The PDK used here is IHP SG13G2 with a modified .lib file: the timing, capacitance and power values were changed, while the .lef, .gds and wire RC files are unchanged. All results below are for the modified .lib, and differ from what the original PDK gives.

`config.mk`:
```
export PLATFORM = ihp-sg13g2
export DESIGN_NAME = up_sample_nearest_neighbor_controller
export DESIGN_NICKNAME = d
export VERILOG_FILES = /design/src/rtl/up_sample_pkg.sv /design/src/rtl/up_sample_nn_delay_pipe.sv /design/src/rtl/up_sample_nearest_neighbor_controller.sv
export SDC_FILE = /design/constraint.sdc
export NUM_CORES = 1
export LEC_CHECK = 0
export ABC_CLOCK_PERIOD_IN_PS = 3200
export BUFFER_PORTS_ARGS = -buffer_cell sg13g2_buf_2
export CORE_MARGIN = 20
export CORE_UTILIZATION = 25
export CTS_BUF_LIST = sg13g2_buf_8
export DETAILED_ROUTE_END_ITERATION = 7
export LIB_FILES = /design/modified/sg13g2_stdcell_typ_1p20V_25C.lib
export PLACE_DENSITY = 0.43
export SLEW_MARGIN = 0
export SYNTH_ARGS = -nofsm -noshare
export SYNTH_HDL_FRONTEND = slang
export SYNTH_SLANG_ARGS = --single-unit
```
`constraint.sdc`:
```
create_clock -name clk -period 3.2 [get_ports clk]
set_input_delay 0.16 -clock clk [delete_from_list [all_inputs] [get_ports clk]]
set_output_delay 0.16 -clock clk [all_outputs]
set_load 0.01 [all_outputs]
```
`src/rtl/up_sample_pkg.sv`:
```
// Shared types and widths for the nearest-neighbour up-sample stage.
//   DATA_W      pixel width
//   CTRL_W      width of one ctrl_var (coordinate)
//   nn_state_e  controller FSM states
//   nn_coord_t  output-domain coordinate {y, x}
package up_sample_pkg;

  localparam int unsigned DATA_W = 16;
  localparam int unsigned CTRL_W = 16;

  typedef enum logic [1:0] {
    IDLE,
    RUN,
    DRAIN,
    DONE
  } nn_state_e;

  typedef struct packed {
    logic [CTRL_W-1:0] y;
    logic [CTRL_W-1:0] x;
  } nn_coord_t;

endpackage

```
`src/rtl/up_sample_nn_delay_pipe.sv`:
```
// PIPE-deep valid/coord/data delay line between the read and write ports.
//   clk        clock, rising edge
//   flush      synchronous active-high clear of every stage
//   en         global advance enable (low freezes all stages)
//   in_valid   an issue enters stage 0 this cycle
//   in_coord   coordinate of the issue
//   in_data    read data of the issue
//   out_valid  last stage holds a pending write
//   out_coord  coordinate of the last stage (holds last written value)
//   out_data   data of the last stage (holds last written value)
//   in_flight  some stage other than the last holds a valid entry
module up_sample_nn_delay_pipe
  import up_sample_pkg::*;
#(
  parameter int unsigned PIPE = 1
) (
  input  logic              clk,
  input  logic              flush,
  input  logic              en,
  input  logic              in_valid,
  input  nn_coord_t         in_coord,
  input  logic [DATA_W-1:0] in_data,
  output logic              out_valid,
  output nn_coord_t         out_coord,
  output logic [DATA_W-1:0] out_data,
  output logic              in_flight
);

  logic [PIPE-1:0]   vld;
  nn_coord_t         crd [PIPE];
  logic [DATA_W-1:0] dat [PIPE];

  // Coord/data only move with a valid entry so the outputs keep the last
  // written values between writes.
  always_ff @(posedge clk) begin
    if (flush) begin
      vld <= '0;
      for (int unsigned i = 0; i < PIPE; i++) begin
        crd[i] <= '0;
        dat[i] <= '0;
      end
    end else if (en) begin
      vld[0] <= in_valid;
      if (in_valid) begin
        crd[0] <= in_coord;
        dat[0] <= in_data;
      end
      for (int unsigned i = 1; i < PIPE; i++) begin
        vld[i] <= vld[i-1];
        if (vld[i-1]) begin
          crd[i] <= crd[i-1];
          dat[i] <= dat[i-1];
        end
      end
    end
  end

  // The last stage is written out in the current cycle, so it does not
  // count as still in flight.
  always_comb begin
    in_flight = 1'b0;
    for (int unsigned i = 0; i + 1 < PIPE; i++) begin
      in_flight = in_flight | vld[i];
    end
  end

  assign out_valid = vld[PIPE-1];
  assign out_coord = crd[PIPE-1];
  assign out_data  = dat[PIPE-1];

endmodule

```
`src/rtl/up_sample_nearest_neighbor_controller.sv`:
```
// Loop-nest controller and compute stage for op_hcompute_nearest_neighbor_stencil.
// Walks the OUT_H x OUT_W output domain, reads hw_input_stencil_ub with output
// coordinates (the buffer applies the floor(/SCALE)) and writes the result to
// nearest_neighbor_stencil_ub PIPE cycles later. Rows are only read once the
// upstream stage reports them written via in_rows_avail.
//   clk, flush               clock; synchronous active-high reset
//   start                    launches a frame when idle
//   stall                    freezes the whole block
//   in_rows_avail            count of fully written input rows
//   *_read_ren/_ctrl_vars    read enable and {x, y, 0} read coordinates
//   *_read                   combinational read data
//   *_write_wen/_ctrl_vars   write enable and {x, y, 0} write coordinates
//   *_write                  write data
//   busy, done               frame in progress; one-cycle completion pulse
module up_sample_nearest_neighbor_controller
  import up_sample_pkg::*;
#(
  parameter int unsigned IN_W       = 64,
  parameter int unsigned IN_H       = 64,
  parameter int unsigned SCALE_LOG2 = 1,
  parameter int unsigned PIPE       = 1
) (
  input  logic                clk,
  input  logic                flush,
  input  logic                start,
  input  logic                stall,
  input  logic [CTRL_W-1:0]   in_rows_avail,
  output logic                op_hcompute_nearest_neighbor_stencil_read_ren,
  output logic [3*CTRL_W-1:0] op_hcompute_nearest_neighbor_stencil_read_ctrl_vars,
  input  logic [DATA_W-1:0]   op_hcompute_nearest_neighbor_stencil_read,
  output logic                op_hcompute_nearest_neighbor_stencil_write_wen,
  output logic [3*CTRL_W-1:0] op_hcompute_nearest_neighbor_stencil_write_ctrl_vars,
  output logic [DATA_W-1:0]   op_hcompute_nearest_neighbor_stencil_write,
  output logic                busy,
  output logic                done
);

  localparam int unsigned     OUT_W  = IN_W << SCALE_LOG2;
  localparam int unsigned     OUT_H  = IN_H << SCALE_LOG2;
  localparam logic [CTRL_W-1:0] X_LAST = CTRL_W'(OUT_W - 1);
  localparam logic [CTRL_W-1:0] Y_LAST = CTRL_W'(OUT_H - 1);

  nn_state_e         state;
  logic [CTRL_W-1:0] x;
  logic [CTRL_W-1:0] y;
  logic              dep_ok;
  logic              issue;
  logic              last_px;
  logic              in_flight;
  logic              pipe_valid;
  nn_coord_t         issue_coord;
  nn_coord_t         pipe_coord;
  logic [DATA_W-1:0] pipe_data;

  // Row y of the output maps to input row y>>SCALE_LOG2; it must be written.
  assign dep_ok  = (y >> SCALE_LOG2) < in_rows_avail;
  assign issue   = (state == RUN) && !stall && dep_ok;
  assign last_px = (x == X_LAST) && (y == Y_LAST);

  always_ff @(posedge clk) begin
    if (flush) begin
      state <= IDLE;
      x     <= '0;
      y     <= '0;
    end else if (!stall) begin
      unique case (state)
        IDLE: begin
          if (start) state <= RUN;
        end
        RUN: begin
          if (issue) begin
            if (x == X_LAST) begin
              x <= '0;
              y <= (y == Y_LAST) ? '0 : y + 1'b1;
            end else begin
              x <= x + 1'b1;
            end
            if (last_px) state <= DRAIN;
          end
        end
        DRAIN: begin
          if (!in_flight) state <= DONE;
        end
        DONE: begin
          state <= IDLE;
        end
        default: state <= IDLE;
      endcase
    end
  end

  assign issue_coord = '{y: y, x: x};

  up_sample_nn_delay_pipe #(
    .PIPE (PIPE)
  ) u_delay_pipe (
    .clk       (clk),
    .flush     (flush),
    .en        (!stall),
    .in_valid  (issue),
    .in_coord  (issue_coord),
    .in_data   (op_hcompute_nearest_neighbor_stencil_read),
    .out_valid (pipe_valid),
    .out_coord (pipe_coord),
    .out_data  (pipe_data),
    .in_flight (in_flight)
  );

  assign op_hcompute_nearest_neighbor_stencil_read_ren       = issue;
  assign op_hcompute_nearest_neighbor_stencil_read_ctrl_vars = {x, y, {CTRL_W{1'b0}}};

  assign op_hcompute_nearest_neighbor_stencil_write_wen       = pipe_valid && !stall;
  assign op_hcompute_nearest_neighbor_stencil_write_ctrl_vars =
    {pipe_coord.x, pipe_coord.y, {CTRL_W{1'b0}}};
  assign op_hcompute_nearest_neighbor_stencil_write           = pipe_data;

  assign busy = (state != IDLE);
  assign done = (state == DONE);

endmodule
```
`ihp-sg13g2_excerpts/config.mk`:
```
# Some lines of ihp-sg13g2/config.mk
# A value set with ?= is a default, which the design's own settings replace.
export DONT_USE_CELLS += \
sg13g2_lgcp_1 \
sg13g2_sighold \
sg13g2_slgcp_1 \
sg13g2_dfrbp_2
export IO_PLACER_V ?= Metal2
export IO_PLACER_H ?= Metal3
export CORE_MARGIN ?= 17.5
export PLACE_DENSITY ?= 0.65
export MIN_ROUTING_LAYER    ?= Metal2
export MAX_ROUTING_LAYER    ?= Metal5
```
`ihp-sg13g2_excerpts/tech.lef`:
```
# Some lines of ihp-sg13g2/lef/sg13g2_tech.lef
LAYER Metal2
  TYPE ROUTING ;
  DIRECTION VERTICAL ;
  PITCH 0.48 ;
  WIDTH 0.20 ;
END Metal2
LAYER Metal3
  TYPE ROUTING ;
  DIRECTION HORIZONTAL ;
  PITCH 0.42 ;
  WIDTH 0.20 ;
END Metal3
LAYER Metal4
  TYPE ROUTING ;
  DIRECTION VERTICAL ;
  PITCH 0.48 ;
  WIDTH 0.20 ;
END Metal4
LAYER Metal5
  TYPE ROUTING ;
  DIRECTION HORIZONTAL ;
  PITCH 0.42 ;
  WIDTH 0.20 ;
END Metal5
# Some lines of ihp-sg13g2/lef/sg13g2_stdcell.lef
SITE CoreSite
  CLASS CORE ;
  SIZE 0.48 BY 3.78 ;
END CoreSite
```
`ihp-sg13g2_excerpts/setRC.tcl`:
```
# Some lines of ihp-sg13g2/setRC.tcl
# Resistance in kohm and capacitance in pF, per um of wire. Final timing uses extracted values instead.
set_layer_rc -layer Metal2 -resistance 2.53519E-03 -capacitance 1.69121E-04
set_layer_rc -layer Metal3 -resistance 1.54329E-03 -capacitance 1.82832E-04
set_layer_rc -layer Metal4 -resistance 6.31424E-04 -capacitance 1.66454E-04
set_layer_rc -layer Metal5 -resistance 6.84051E-04 -capacitance 8.57431E-05
set_wire_rc -signal -resistance 2.07259E-03 -capacitance 1.73072E-04
set_wire_rc -clock -resistance 2.48603E-03 -capacitance 1.44812E-04
```
`ihp-sg13g2_excerpts/modified/cells.lib`:
```
/* modified .lib (not the original values) */
/* An excerpt, not the whole library; the values are the modified ones that the flow read. It holds,
   for a selection of cell families, the type with the most instances after synthesis. It also
   covers part of the worst setup path after synthesis. Some of that path's arcs have their delay
   table, with only the index points near the path's slews and loads. Where several tables fit an
   arc's edges, the slowest sets its delay; tables that set no delay on this path are left out.
   Further tables are examples, with their first few index points only. Everything else is left out.
   */
/* /design/modified/sg13g2_stdcell_typ_1p20V_25C.lib (modified) */
library (sg13g2_stdcell_typ_1p20V_25C) {
  delay_model : table_lookup;
  capacitive_load_unit (1,pf);
  leakage_power_unit : "1pW";
  time_unit : "1ns";
  voltage_unit : "1V";
  nom_voltage : 1.2;
  power_lut_template (POWER_7x7ds1) {
    variable_1 : input_transition_time;
    variable_2 : total_output_net_capacitance;
  }
  lu_table_template (TIMING_DELAY_7x7ds1) {
    variable_1 : input_net_transition;
    variable_2 : total_output_net_capacitance;
  }
  power_lut_template (passive_POWER_7x1ds1) {
    variable_1 : input_transition_time;
  }
  cell (sg13g2_a21oi_1) {
    area : 9.072;
    cell_leakage_power : 161.413;
    pin (Y) {
      direction : "output";
      function : "!((A1*A2)+B1)";
      max_capacitance : 0.3;
      internal_power () {
        related_pin : "B1";
        rise_power (POWER_7x7ds1) {
          index_1 ("0.0186, 0.0966");
          index_2 ("0.001, 0.0234");
          values ( \
            "0.00242526, 0.00290915", \
            "0.00236097, 0.00264001" \
          );
        }
      }
    }
    pin (A1) {
      direction : "input";
      capacitance : 0.00289336;
      rise_capacitance : 0.00286648;
      fall_capacitance : 0.00292024;
    }
    pin (A2) {
      direction : "input";
      capacitance : 0.00292751;
      rise_capacitance : 0.00297199;
      fall_capacitance : 0.00288303;
    }
    pin (B1) {
      direction : "input";
      capacitance : 0.00276316;
      rise_capacitance : 0.00283085;
      fall_capacitance : 0.00269548;
    }
  }
  cell (sg13g2_a221oi_1) {
    area : 14.5152;
    pin (Y) {
      direction : "output";
      function : "!((A1*A2)+(B1*B2)+C1)";
      max_capacitance : 0.3;
      timing () {
        related_pin : "A1";
        timing_sense : negative_unate;
        timing_type : combinational;
        when : "(A2 * !B1 * !B2 * !C1)";
        cell_fall (TIMING_DELAY_7x7ds1) {
          index_1 ("0.174, 0.3294");
          index_2 ("0.001, 0.0234");
          values ( \
            "0.187688, 0.389795", \
            "0.247488, 0.494799" \
          );
        }
      }
    }
    pin (A1) {
      direction : "input";
      capacitance : 0.00284789;
      rise_capacitance : 0.0028236;
      fall_capacitance : 0.00287218;
    }
    pin (A2) {
      direction : "input";
      capacitance : 0.00288237;
      rise_capacitance : 0.00292873;
      fall_capacitance : 0.00283602;
    }
    pin (B1) {
      direction : "input";
      capacitance : 0.00280755;
      rise_capacitance : 0.00279956;
      fall_capacitance : 0.00281554;
    }
    pin (B2) {
      direction : "input";
      capacitance : 0.00289977;
      rise_capacitance : 0.00296184;
      fall_capacitance : 0.0028377;
    }
    pin (C1) {
      direction : "input";
      capacitance : 0.00274166;
      rise_capacitance : 0.00281604;
      fall_capacitance : 0.00266729;
    }
  }
  cell (sg13g2_and4_1) {
    area : 14.5152;
    cell_leakage_power : 326.604;
    pin (X) {
      direction : "output";
      function : "(A*B*C*D)";
      max_capacitance : 0.3;
      timing () {
        related_pin : "A";
        timing_sense : positive_unate;
        timing_type : combinational;
        cell_rise (TIMING_DELAY_7x7ds1) {
          index_1 ("0.0186, 0.0966, 0.174");
          index_2 ("0.001, 0.0234");
          values ( \
            "0.176364, 0.304808", \
            "0.222983, 0.35249", \
            "0.261059, 0.391987" \
          );
        }
      }
    }
    pin (A) {
      direction : "input";
      capacitance : 0.00234607;
      rise_capacitance : 0.00233284;
      fall_capacitance : 0.00235931;
    }
    pin (B) {
      direction : "input";
      capacitance : 0.00247083;
      rise_capacitance : 0.00250496;
      fall_capacitance : 0.0024367;
    }
    pin (C) {
      direction : "input";
      capacitance : 0.00246628;
      rise_capacitance : 0.00250962;
      fall_capacitance : 0.00242294;
    }
    pin (D) {
      direction : "input";
      capacitance : 0.00247416;
      rise_capacitance : 0.00252685;
      fall_capacitance : 0.00242146;
    }
  }
  cell (sg13g2_buf_1) {
    area : 7.2576;
    cell_leakage_power : 182.023;
    pin (X) {
      direction : "output";
      function : "A";
      max_capacitance : 0.3;
    }
    pin (A) {
      direction : "input";
      capacitance : 0.00194652;
      rise_capacitance : 0.00197175;
      fall_capacitance : 0.00192128;
    }
  }
  cell (sg13g2_buf_16) {
    area : 45.36;
    pin (X) {
      direction : "output";
      function : "A";
      max_capacitance : 4.8;
      timing () {
        related_pin : "A";
        timing_sense : positive_unate;
        timing_type : combinational;
        cell_fall (TIMING_DELAY_7x7ds1) {
          index_1 ("0.0186, 0.0966");
          index_2 ("0.001, 0.3744");
          values ( \
            "0.0890033, 0.18268", \
            "0.141221, 0.236722" \
          );
        }
      }
    }
    pin (A) {
      direction : "input";
      capacitance : 0.0146629;
      rise_capacitance : 0.0149088;
      fall_capacitance : 0.014417;
    }
  }
  cell (sg13g2_dfrbpq_1) {
    area : 48.9888;
    cell_leakage_power : 643.25;
    pin (Q) {
      direction : "output";
      function : "IQ";
      max_capacitance : 0.3;
      timing () {
        related_pin : "CLK";
        timing_sense : non_unate;
        timing_type : rising_edge;
        cell_rise (TIMING_DELAY_7x7ds1) {
          index_1 ("0.0186, 0.0966");
          index_2 ("0.001, 0.0234, 0.039");
          values ( \
            "0.167254, 0.237065, 0.283413", \
            "0.207455, 0.277881, 0.324353" \
          );
        }
      }
    }
    pin (CLK) {
      direction : "input";
      capacitance : 0.00321283;
      rise_capacitance : 0.00344445;
      fall_capacitance : 0.00294261;
      internal_power () {
        rise_power (passive_POWER_7x1ds1) {
          index_1 ("0.0186, 0.0966");
          values ( \
            "0.0171225, 0.0165238" \
          );
        }
      }
    }
    pin (D) {
      direction : "input";
      capacitance : 0.00164676;
      rise_capacitance : 0.00163505;
      fall_capacitance : 0.00165848;
    }
    pin (RESET_B) {
      direction : "input";
      capacitance : 0.00590053;
      rise_capacitance : 0.00591204;
      fall_capacitance : 0.00589092;
    }
    ff (IQ,IQN) {
      clear : "RESET_B'";
      clocked_on : "CLK";
      next_state : "D";
    }
  }
  cell (sg13g2_inv_1) {
    area : 5.4432;
    cell_leakage_power : 111.516;
    pin (Y) {
      direction : "output";
      function : "!(A)";
      max_capacitance : 0.3;
    }
    pin (A) {
      direction : "input";
      capacitance : 0.00295347;
      rise_capacitance : 0.00300678;
      fall_capacitance : 0.00290018;
    }
  }
  cell (sg13g2_inv_8) {
    area : 18.144;
    pin (Y) {
      direction : "output";
      function : "!(A)";
      max_capacitance : 2.4;
      timing () {
        related_pin : "A";
        timing_sense : negative_unate;
        timing_type : combinational;
        cell_fall (TIMING_DELAY_7x7ds1) {
          index_1 ("0.0186, 0.0966");
          index_2 ("0.001, 0.1872");
          values ( \
            "0.0164152, 0.0744838", \
            "0.0320173, 0.121423" \
          );
        }
      }
    }
    pin (A) {
      direction : "input";
      capacitance : 0.0231242;
      rise_capacitance : 0.0235377;
      fall_capacitance : 0.0227108;
    }
  }
  cell (sg13g2_mux2_1) {
    area : 18.144;
    cell_leakage_power : 431.093;
    pin (X) {
      direction : "output";
      function : "(!S*A0)+(S*A1)";
      max_capacitance : 0.3;
      timing () {
        related_pin : "S";
        timing_sense : negative_unate;
        timing_type : combinational;
        when : "(A0 * !A1)";
        cell_rise (TIMING_DELAY_7x7ds1) {
          index_1 ("0.0186, 0.0966, 0.174");
          index_2 ("0.001, 0.0234");
          values ( \
            "0.122496, 0.195892", \
            "0.157795, 0.231302", \
            "0.179747, 0.253227" \
          );
        }
      }
    }
    pin (A0) {
      direction : "input";
      capacitance : 0.00286397;
      rise_capacitance : 0.0029077;
      fall_capacitance : 0.00282022;
    }
    pin (A1) {
      direction : "input";
      capacitance : 0.00297115;
      rise_capacitance : 0.00301471;
      fall_capacitance : 0.00292759;
    }
    pin (S) {
      direction : "input";
      capacitance : 0.00520182;
      rise_capacitance : 0.00524949;
      fall_capacitance : 0.00515415;
    }
  }
  cell (sg13g2_nand2b_1) {
    area : 9.072;
    pin (Y) {
      direction : "output";
      function : "!(!A_N*B)";
      max_capacitance : 0.3;
      timing () {
        related_pin : "A_N";
        timing_sense : positive_unate;
        timing_type : combinational;
        cell_rise (TIMING_DELAY_7x7ds1) {
          index_1 ("0.0966, 0.174");
          index_2 ("0.001, 0.0234");
          values ( \
            "0.0777514, 0.137851", \
            "0.0968922, 0.157542" \
          );
        }
      }
    }
    pin (A_N) {
      direction : "input";
      capacitance : 0.00179374;
      rise_capacitance : 0.00181768;
      fall_capacitance : 0.00176981;
    }
    pin (B) {
      direction : "input";
      capacitance : 0.0024203;
      rise_capacitance : 0.00251497;
      fall_capacitance : 0.00232563;
    }
  }
  cell (sg13g2_nand3b_1) {
    area : 12.7008;
    cell_leakage_power : 275.774;
    pin (Y) {
      direction : "output";
      function : "!(!A_N*B*C)";
      max_capacitance : 0.3;
    }
    pin (A_N) {
      direction : "input";
      capacitance : 0.00177805;
      rise_capacitance : 0.00180202;
      fall_capacitance : 0.00175407;
    }
    pin (B) {
      direction : "input";
      capacitance : 0.00237847;
      rise_capacitance : 0.00246303;
      fall_capacitance : 0.0022939;
    }
    pin (C) {
      direction : "input";
      capacitance : 0.00239187;
      rise_capacitance : 0.00248892;
      fall_capacitance : 0.00229482;
    }
  }
  cell (sg13g2_nor2b_1) {
    area : 9.072;
    cell_leakage_power : 235.767;
    pin (Y) {
      direction : "output";
      function : "!(A+!B_N)";
      max_capacitance : 0.3;
      timing () {
        related_pin : "A";
        timing_sense : negative_unate;
        timing_type : combinational;
        cell_rise (TIMING_DELAY_7x7ds1) {
          index_1 ("0.0186, 0.0966");
          index_2 ("0.001, 0.0234");
          values ( \
            "0.0356752, 0.169769", \
            "0.0588366, 0.205394" \
          );
        }
      }
    }
    pin (A) {
      direction : "input";
      capacitance : 0.00324506;
      rise_capacitance : 0.00332709;
      fall_capacitance : 0.00316303;
    }
    pin (B_N) {
      direction : "input";
      capacitance : 0.00251518;
      rise_capacitance : 0.0025487;
      fall_capacitance : 0.00248167;
    }
  }
  cell (sg13g2_o21ai_1) {
    area : 9.072;
    cell_leakage_power : 208.956;
    pin (Y) {
      direction : "output";
      function : "!((A1+A2)*B1)";
      max_capacitance : 0.3;
      timing () {
        related_pin : "A1";
        timing_sense : negative_unate;
        timing_type : combinational;
        cell_rise (TIMING_DELAY_7x7ds1) {
          index_1 ("0.0186, 0.0966");
          index_2 ("0.001, 0.0234");
          values ( \
            "0.0715204, 0.239281", \
            "0.102023, 0.273954" \
          );
        }
      }
      internal_power () {
        related_pin : "B1";
        rise_power (POWER_7x7ds1) {
          index_1 ("0.0186, 0.0966");
          index_2 ("0.001, 0.0234, 0.039");
          values ( \
            "0.00224398, 0.00292447, 0.00291437", \
            "0.00204077, 0.00261173, 0.00266336" \
          );
        }
      }
    }
    pin (A1) {
      direction : "input";
      capacitance : 0.00330412;
      rise_capacitance : 0.0033949;
      fall_capacitance : 0.00321334;
    }
    pin (A2) {
      direction : "input";
      capacitance : 0.00327379;
      rise_capacitance : 0.00345699;
      fall_capacitance : 0.00309059;
    }
    pin (B1) {
      direction : "input";
      capacitance : 0.00314544;
      rise_capacitance : 0.00323363;
      fall_capacitance : 0.00305725;
    }
  }
  cell (sg13g2_or2_1) {
    area : 9.072;
    pin (X) {
      direction : "output";
      function : "(A+B)";
      max_capacitance : 0.3;
      timing () {
        related_pin : "A";
        timing_sense : positive_unate;
        timing_type : combinational;
        cell_fall (TIMING_DELAY_7x7ds1) {
          index_1 ("0.0966, 0.174, 0.3294");
          index_2 ("0.001, 0.0234, 0.039");
          values ( \
            "0.146506, 0.22507, 0.268342", \
            "0.171114, 0.251698, 0.295302", \
            "0.206802, 0.291486, 0.335743" \
          );
        }
      }
    }
    pin (A) {
      direction : "input";
      capacitance : 0.00214781;
      rise_capacitance : 0.00213959;
      fall_capacitance : 0.00215603;
    }
    pin (B) {
      direction : "input";
      capacitance : 0.00199849;
      rise_capacitance : 0.0020436;
      fall_capacitance : 0.00195338;
    }
  }
  cell (sg13g2_or3_1) {
    area : 12.7008;
    cell_leakage_power : 175.569;
    pin (X) {
      direction : "output";
      function : "(A+B+C)";
      max_capacitance : 0.3;
    }
    pin (A) {
      direction : "input";
      capacitance : 0.00225698;
      rise_capacitance : 0.00226618;
      fall_capacitance : 0.00224778;
    }
    pin (B) {
      direction : "input";
      capacitance : 0.00219904;
      rise_capacitance : 0.00223101;
      fall_capacitance : 0.00216707;
    }
    pin (C) {
      direction : "input";
      capacitance : 0.00209068;
      rise_capacitance : 0.00217447;
      fall_capacitance : 0.0020069;
    }
  }
  cell (sg13g2_tiehi) {
    area : 7.2576;
    cell_leakage_power : 87.6798;
    pin (L_HI) {
      direction : "output";
      function : "1";
    }
  }
  cell (sg13g2_xor2_1) {
    area : 14.5152;
    cell_leakage_power : 242.11;
    pin (X) {
      direction : "output";
      function : "(A^B)";
      max_capacitance : 0.3;
      timing () {
        related_pin : "A";
        timing_sense : non_unate;
        timing_type : combinational;
        cell_rise (TIMING_DELAY_7x7ds1) {
          index_1 ("0.0186, 0.0966, 0.174");
          index_2 ("0.001, 0.0234");
          values ( \
            "0.0898511, 0.291721", \
            "0.13363, 0.342364", \
            "0.16042, 0.384994" \
          );
        }
      }
    }
    pin (A) {
      direction : "input";
      capacitance : 0.00471112;
      rise_capacitance : 0.00476719;
      fall_capacitance : 0.00465504;
    }
    pin (B) {
      direction : "input";
      capacitance : 0.0042112;
      rise_capacitance : 0.00427775;
      fall_capacitance : 0.00414465;
    }
  }
}
```
(results with the modified .lib)
### Use of the excerpt's cells after synthesis

Instances and area:

| library cell | count | total area (µm²) |
|---|---|---|
| dfrbpq_1 | 83 | 4066.1 |
| o21ai_1 | 67 | 607.8 |
| buf_1 | 64 | 464.5 |
| a21oi_1 | 55 | 499.0 |
| nor2b_1 | 42 | 381.0 |
| nand3b_1 | 33 | 419.1 |
| mux2_1 | 27 | 489.9 |
| or3_1 | 17 | 215.9 |
| nand2b_1 | 10 | 90.7 |
| inv_1 | 10 | 54.4 |
| and4_1 | 5 | 72.6 |
| a221oi_1 | 4 | 58.1 |
| or2_1 | 2 | 18.1 |
| buf_16 | 1 | 45.4 |
| inv_8 | 1 | 18.1 |
| xor2_1 | 1 | 14.5 |
| tiehi | 1 | 7.3 |
| types not in the excerpt (16) | 126 | 1208.4 |
| total | 549 | 8730.9 |

### Slew, load and delay along the worst setup path after synthesis

OpenSTA, ideal clock, no wires.

| start of the path | value |
|---|---|
| path type | register -> register |
| launch clock arrival | 0.0000 ns |

Arc by arc:

| library cell | timing arc | transitions | slew at the input (ns) | fanout | load (pF) | arc delay (ns) |
|---|---|---|---|---|---|---|
| dfrbpq_1 | CLK->Q | rise->rise | 0.0000 | 2 | 0.0175 | 0.2090 |
| buf_8 | A->X | rise->rise | 0.0861 | 6 | 0.0190 | 0.1349 |
| inv_2 | A->Y | rise->fall | 0.0369 | 2 | 0.0061 | 0.0289 |
| a221oi_1 | A1->Y | fall->rise | 0.0194 | 1 | 0.0028 | 0.2073 |
| a221oi_1 | A1->Y | rise->fall | 0.1788 | 1 | 0.0022 | 0.2000 |
| or2_1 | A->X | fall->fall | 0.1516 | 1 | 0.0028 | 0.1705 |
| a221oi_1 | B1->Y | fall->rise | 0.0356 | 1 | 0.0023 | 0.1896 |
| buf_2 | A->X | rise->rise | 0.1666 | 10 | 0.0276 | 0.2222 |
| nand2b_1 | A_N->Y | rise->rise | 0.0996 | 1 | 0.0075 | 0.0959 |
| buf_8 | A->X | rise->rise | 0.0565 | 6 | 0.0437 | 0.1284 |
| inv_8 | A->Y | rise->fall | 0.0515 | 6 | 0.0402 | 0.0380 |
| buf_16 | A->X | fall->fall | 0.0277 | 10 | 0.0564 | 0.1090 |
| mux2_1 | S->X | fall->rise | 0.0377 | 1 | 0.0016 | 0.1332 |

| end of the path | value |
|---|---|
| data arrival time | 1.8670 ns |
| required time | 3.0719 ns |
| path slack | 1.2049 ns |

(results with the modified .lib)
==> impl_metrics.ini <==
[outcome]
status = finished with violations
violations = fanout limit

[floorplanning]
pin_count = 152
start_util_pct = 25.8
die_w_microns = 227
nWellTaps = 0
dieArea_sq_um = 51500
rows = 48
core_region_area_sq_um = 33900
die_h_microns = 227

[layout]
diodes = 0
area_growth_pct = 23.8
finalNonFillerCells = 792
final_nets = 817
fill_cells = 2322
layout-drive-gt1-share_pct = 18.3
design_area_sq_um = 10800

[grt]
grt_antenna_before_repair = 0
grt_pass1_vias = 4523
grt_use_total_pct = 5.78
grt_max_degree = 17
grt_pass1_wl_microns = 32900
overflow = 0

[worst_hold_path]
min-delay-start = op_hcompute_nearest_neighbor_stencil_read[0]
hold_depth = 3
hp-class = input port to flip-flop
min_to = u_delay_pipe.dat[0][0]

[drt]
drt-total-wl_microns = 22300
ant_nets = 0
avgViaCountPerCell = 5.39
wl_per_cell_microns = 28.2
initialDrtViolationCount = 192
vias = 4272
route.detailed.drc = 0
first_pass_iters = 5

[pwr]
power.switching_uw = 396
p_leak_uw = 2.23
vdd_drop_max_mv = 6.17
p_seq_share_pct = 71.9
power_density_nw_per_um2 = 283
p_int_uw = 2660
clock_power_share_pct = 24.0
p_comb_share_pct = 4.2
swShare_pct = 13.0

[sta]
setup_viol = 0
min_period_ns = 2.78
drv_fanout = 1
setup_tns_ns = 0
relSlewSlack_pct = 77.5
fin_worst_skew_ns = 0.00504
rsz0062_at_grt = false
timing.final.max_slew_violations = 0
max_freq_mhz = 360
worstMarginPinSlew_ns = 0.564
fin_crit_sh_pct = 86.8
hold_viol = 0

[logic_synthesis]
synthTopCellsByArea = dfrbpq_1 (47%), o21ai_1 (7.0%), a21oi_1 (5.7%)
ys_warn_count = 1
syn_inst = 549
avgSynthCellArea_sq_um = 15.9
synth_seq_cells = 83
synth_area_leader_cell = dfrbpq_1
synth.top_cell.area_share_pct = 46.6
synth-seq-area-share_pct = 46.6
syn-cell-area_sq_um = 8730
ys_types = 33
synthFlopType = dfrbpq_1
yosysMostFrequentCell = dfrbpq_1
synthTopCellsByCount = dfrbpq_1 (83), o21ai_1 (67), buf_1 (64)

[clock_tree]
cts_root_buffer = buf_8
cts_sinks = 83
holdBufCountCts = 0
cts.repair.resized = 0
clk_pin_slew_worst_paths_ns = 0.05
clk_latency_ns = 0.34
clk_path_buf_depth = 2
h-tree-depth = 4
cts_made_buffers = 17
cts_tree = built
cts_setup_buffers = 0

[place]
placement.cell_area_sq_um = 10300
dpl.hpwl_microns = 18100
dp.cells = 760
gp_congestion = 0.556
io_buffers = 119

[setup_path]
critical_path_arrival_ns = 2.62
end_kind = primary output
reg2reg_depth = 12
r2r-start = y[2]
ff2ff_setup_slack_ns = 0.56
cp_max_fo = 7
r2r-end = u_delay_pipe.dat[0][10]
path_class = flip-flop to primary output
start_kind = flip-flop
required_ns = 3.04

[job]
max_cap_violations = 0
## through the flow
step	total power (uW)	hold WS (ns)	util (%)	setup WS (ns)
floorplan	2320	0.315	-	1.20
CTS	3070	0.0453	31.8	0.193
finish	3060	0.0683	31.9	0.423
global placement	2350	0.351	30.5	0.607
global route	3130	0.0290	31.9	0.113
detailed placement	2350	0.365	30.5	0.476
## routing by layer
layer | up-vias | track usage [%] | wire (microns)
Metal5 | - | 0 | 6
Metal4 | 2 | 0.0257 | 151
Metal1 | 2296 | - | -
Metal3 | 39 | 10.2 | 11000
Metal2 | 1935 | 13.2 | 11200
## flip-flops by register name (all words and copies together) (netlist names)
register                flops
u_delay_pipe.crd           32
u_delay_pipe.dat           16
x                          16
y                          16
state                       2
u_delay_pipe.out_valid      1
## power by group through the flow
stage	Clock (uW)	Combinational (uW)	Sequential (uW)
2_1_floorplan	0	88.5	2230
3_3_place_gp	0	124	2230
3_5_place_dp	0	125	2230
4_1_cts	755	125	2190
5_1_grt	795	143	2190
6_report	732	128	2200
## cell usage in the layout, fill, tap and decap left out
| cell | count |
|---|---|
| a21o_1 | 2 |
| nand2_1 | 19 |
| xor2_1 | 1 |
| and2_1 | 4 |
| and4_1 | 5 |
| inv_8 | 1 |
| nor4_1 | 4 |
| or2_1 | 2 |
| nand3_1 | 18 |
| buf_8 | 17 |
| buf_2 | 125 |
| inv_1 | 23 |
| inv_2 | 1 |
| tielo | 32 |
| dfrbpq_1 | 83 |
| nor2b_2 | 1 |
| nand4_1 | 10 |
| nand3b_1 | 33 |
| nor2_1 | 23 |
| buf_1 | 64 |
| nor3_1 | 15 |
| nand2b_1 | 10 |
| or3_1 | 17 |
| a221oi_1 | 4 |
| and3_1 | 1 |
| tiehi | 83 |
| or4_1 | 3 |
| nor2b_1 | 42 |
| o21ai_1 | 67 |
| mux2_1 | 27 |
| a21oi_1 | 55 |
## worst max-delay path by stage
| stage | end | slack (ns) | start |
|---|---|---|---|
| detailed placement | u_delay_pipe.dat[0][10] | 0.48 | y[2] |
| floorplan | u_delay_pipe.crd[0][12] | 1.20 | y[2] |
| finish | op_hcompute_nearest_neighbor_stencil_read_ren | 0.42 | y[2] |
| global placement | y[15] | 0.61 | x[0] |
| global route | op_hcompute_nearest_neighbor_stencil_read_ren | 0.11 | y[3] |
| CTS | op_hcompute_nearest_neighbor_stencil_read_ren | 0.19 | y[3] |
## kinds of logic (layout without fill, tap and decap cells)
logic type | after synthesis | count (layout) | share of synthesized area, %
buf+inv | 101 | 231 | 10.3
compound gates | 128 | 128 | 13.6
other cells | 2 | 115 | 0.166
flops | 83 | 83 | 46.6
xor+xnor | 1 | 1 | 0.166
simple gates | 207 | 207 | 23.6
mux | 27 | 27 | 5.61
## cell type report
type	count	area [sq um]	share of cell area, %
Multi-Input combinational cell	363	3750	34.7
Timing Repair Buffer	189	1600	14.8
Inverter	12	79.8	0.739
Sequential cell	83	4070	37.6
Tie cell	115	835	7.72
Clock inverter	13	70.8	0.655
Clock buffer	17	401	3.71
## worst max-delay path, cell delays in order, from the launching register on
cell and delay, ns:
dfrbpq_1 0.27, inv_2 0.05, a221oi_1 0.24, a221oi_1 0.27, or2_1 0.19, a221oi_1 0.27, buf_2 0.22, nand2b_1 0.23
inv_8 0.08, buf_1 0.25, buf_2 0.21
No activity file was read; power rests on OpenSTA's default activity.
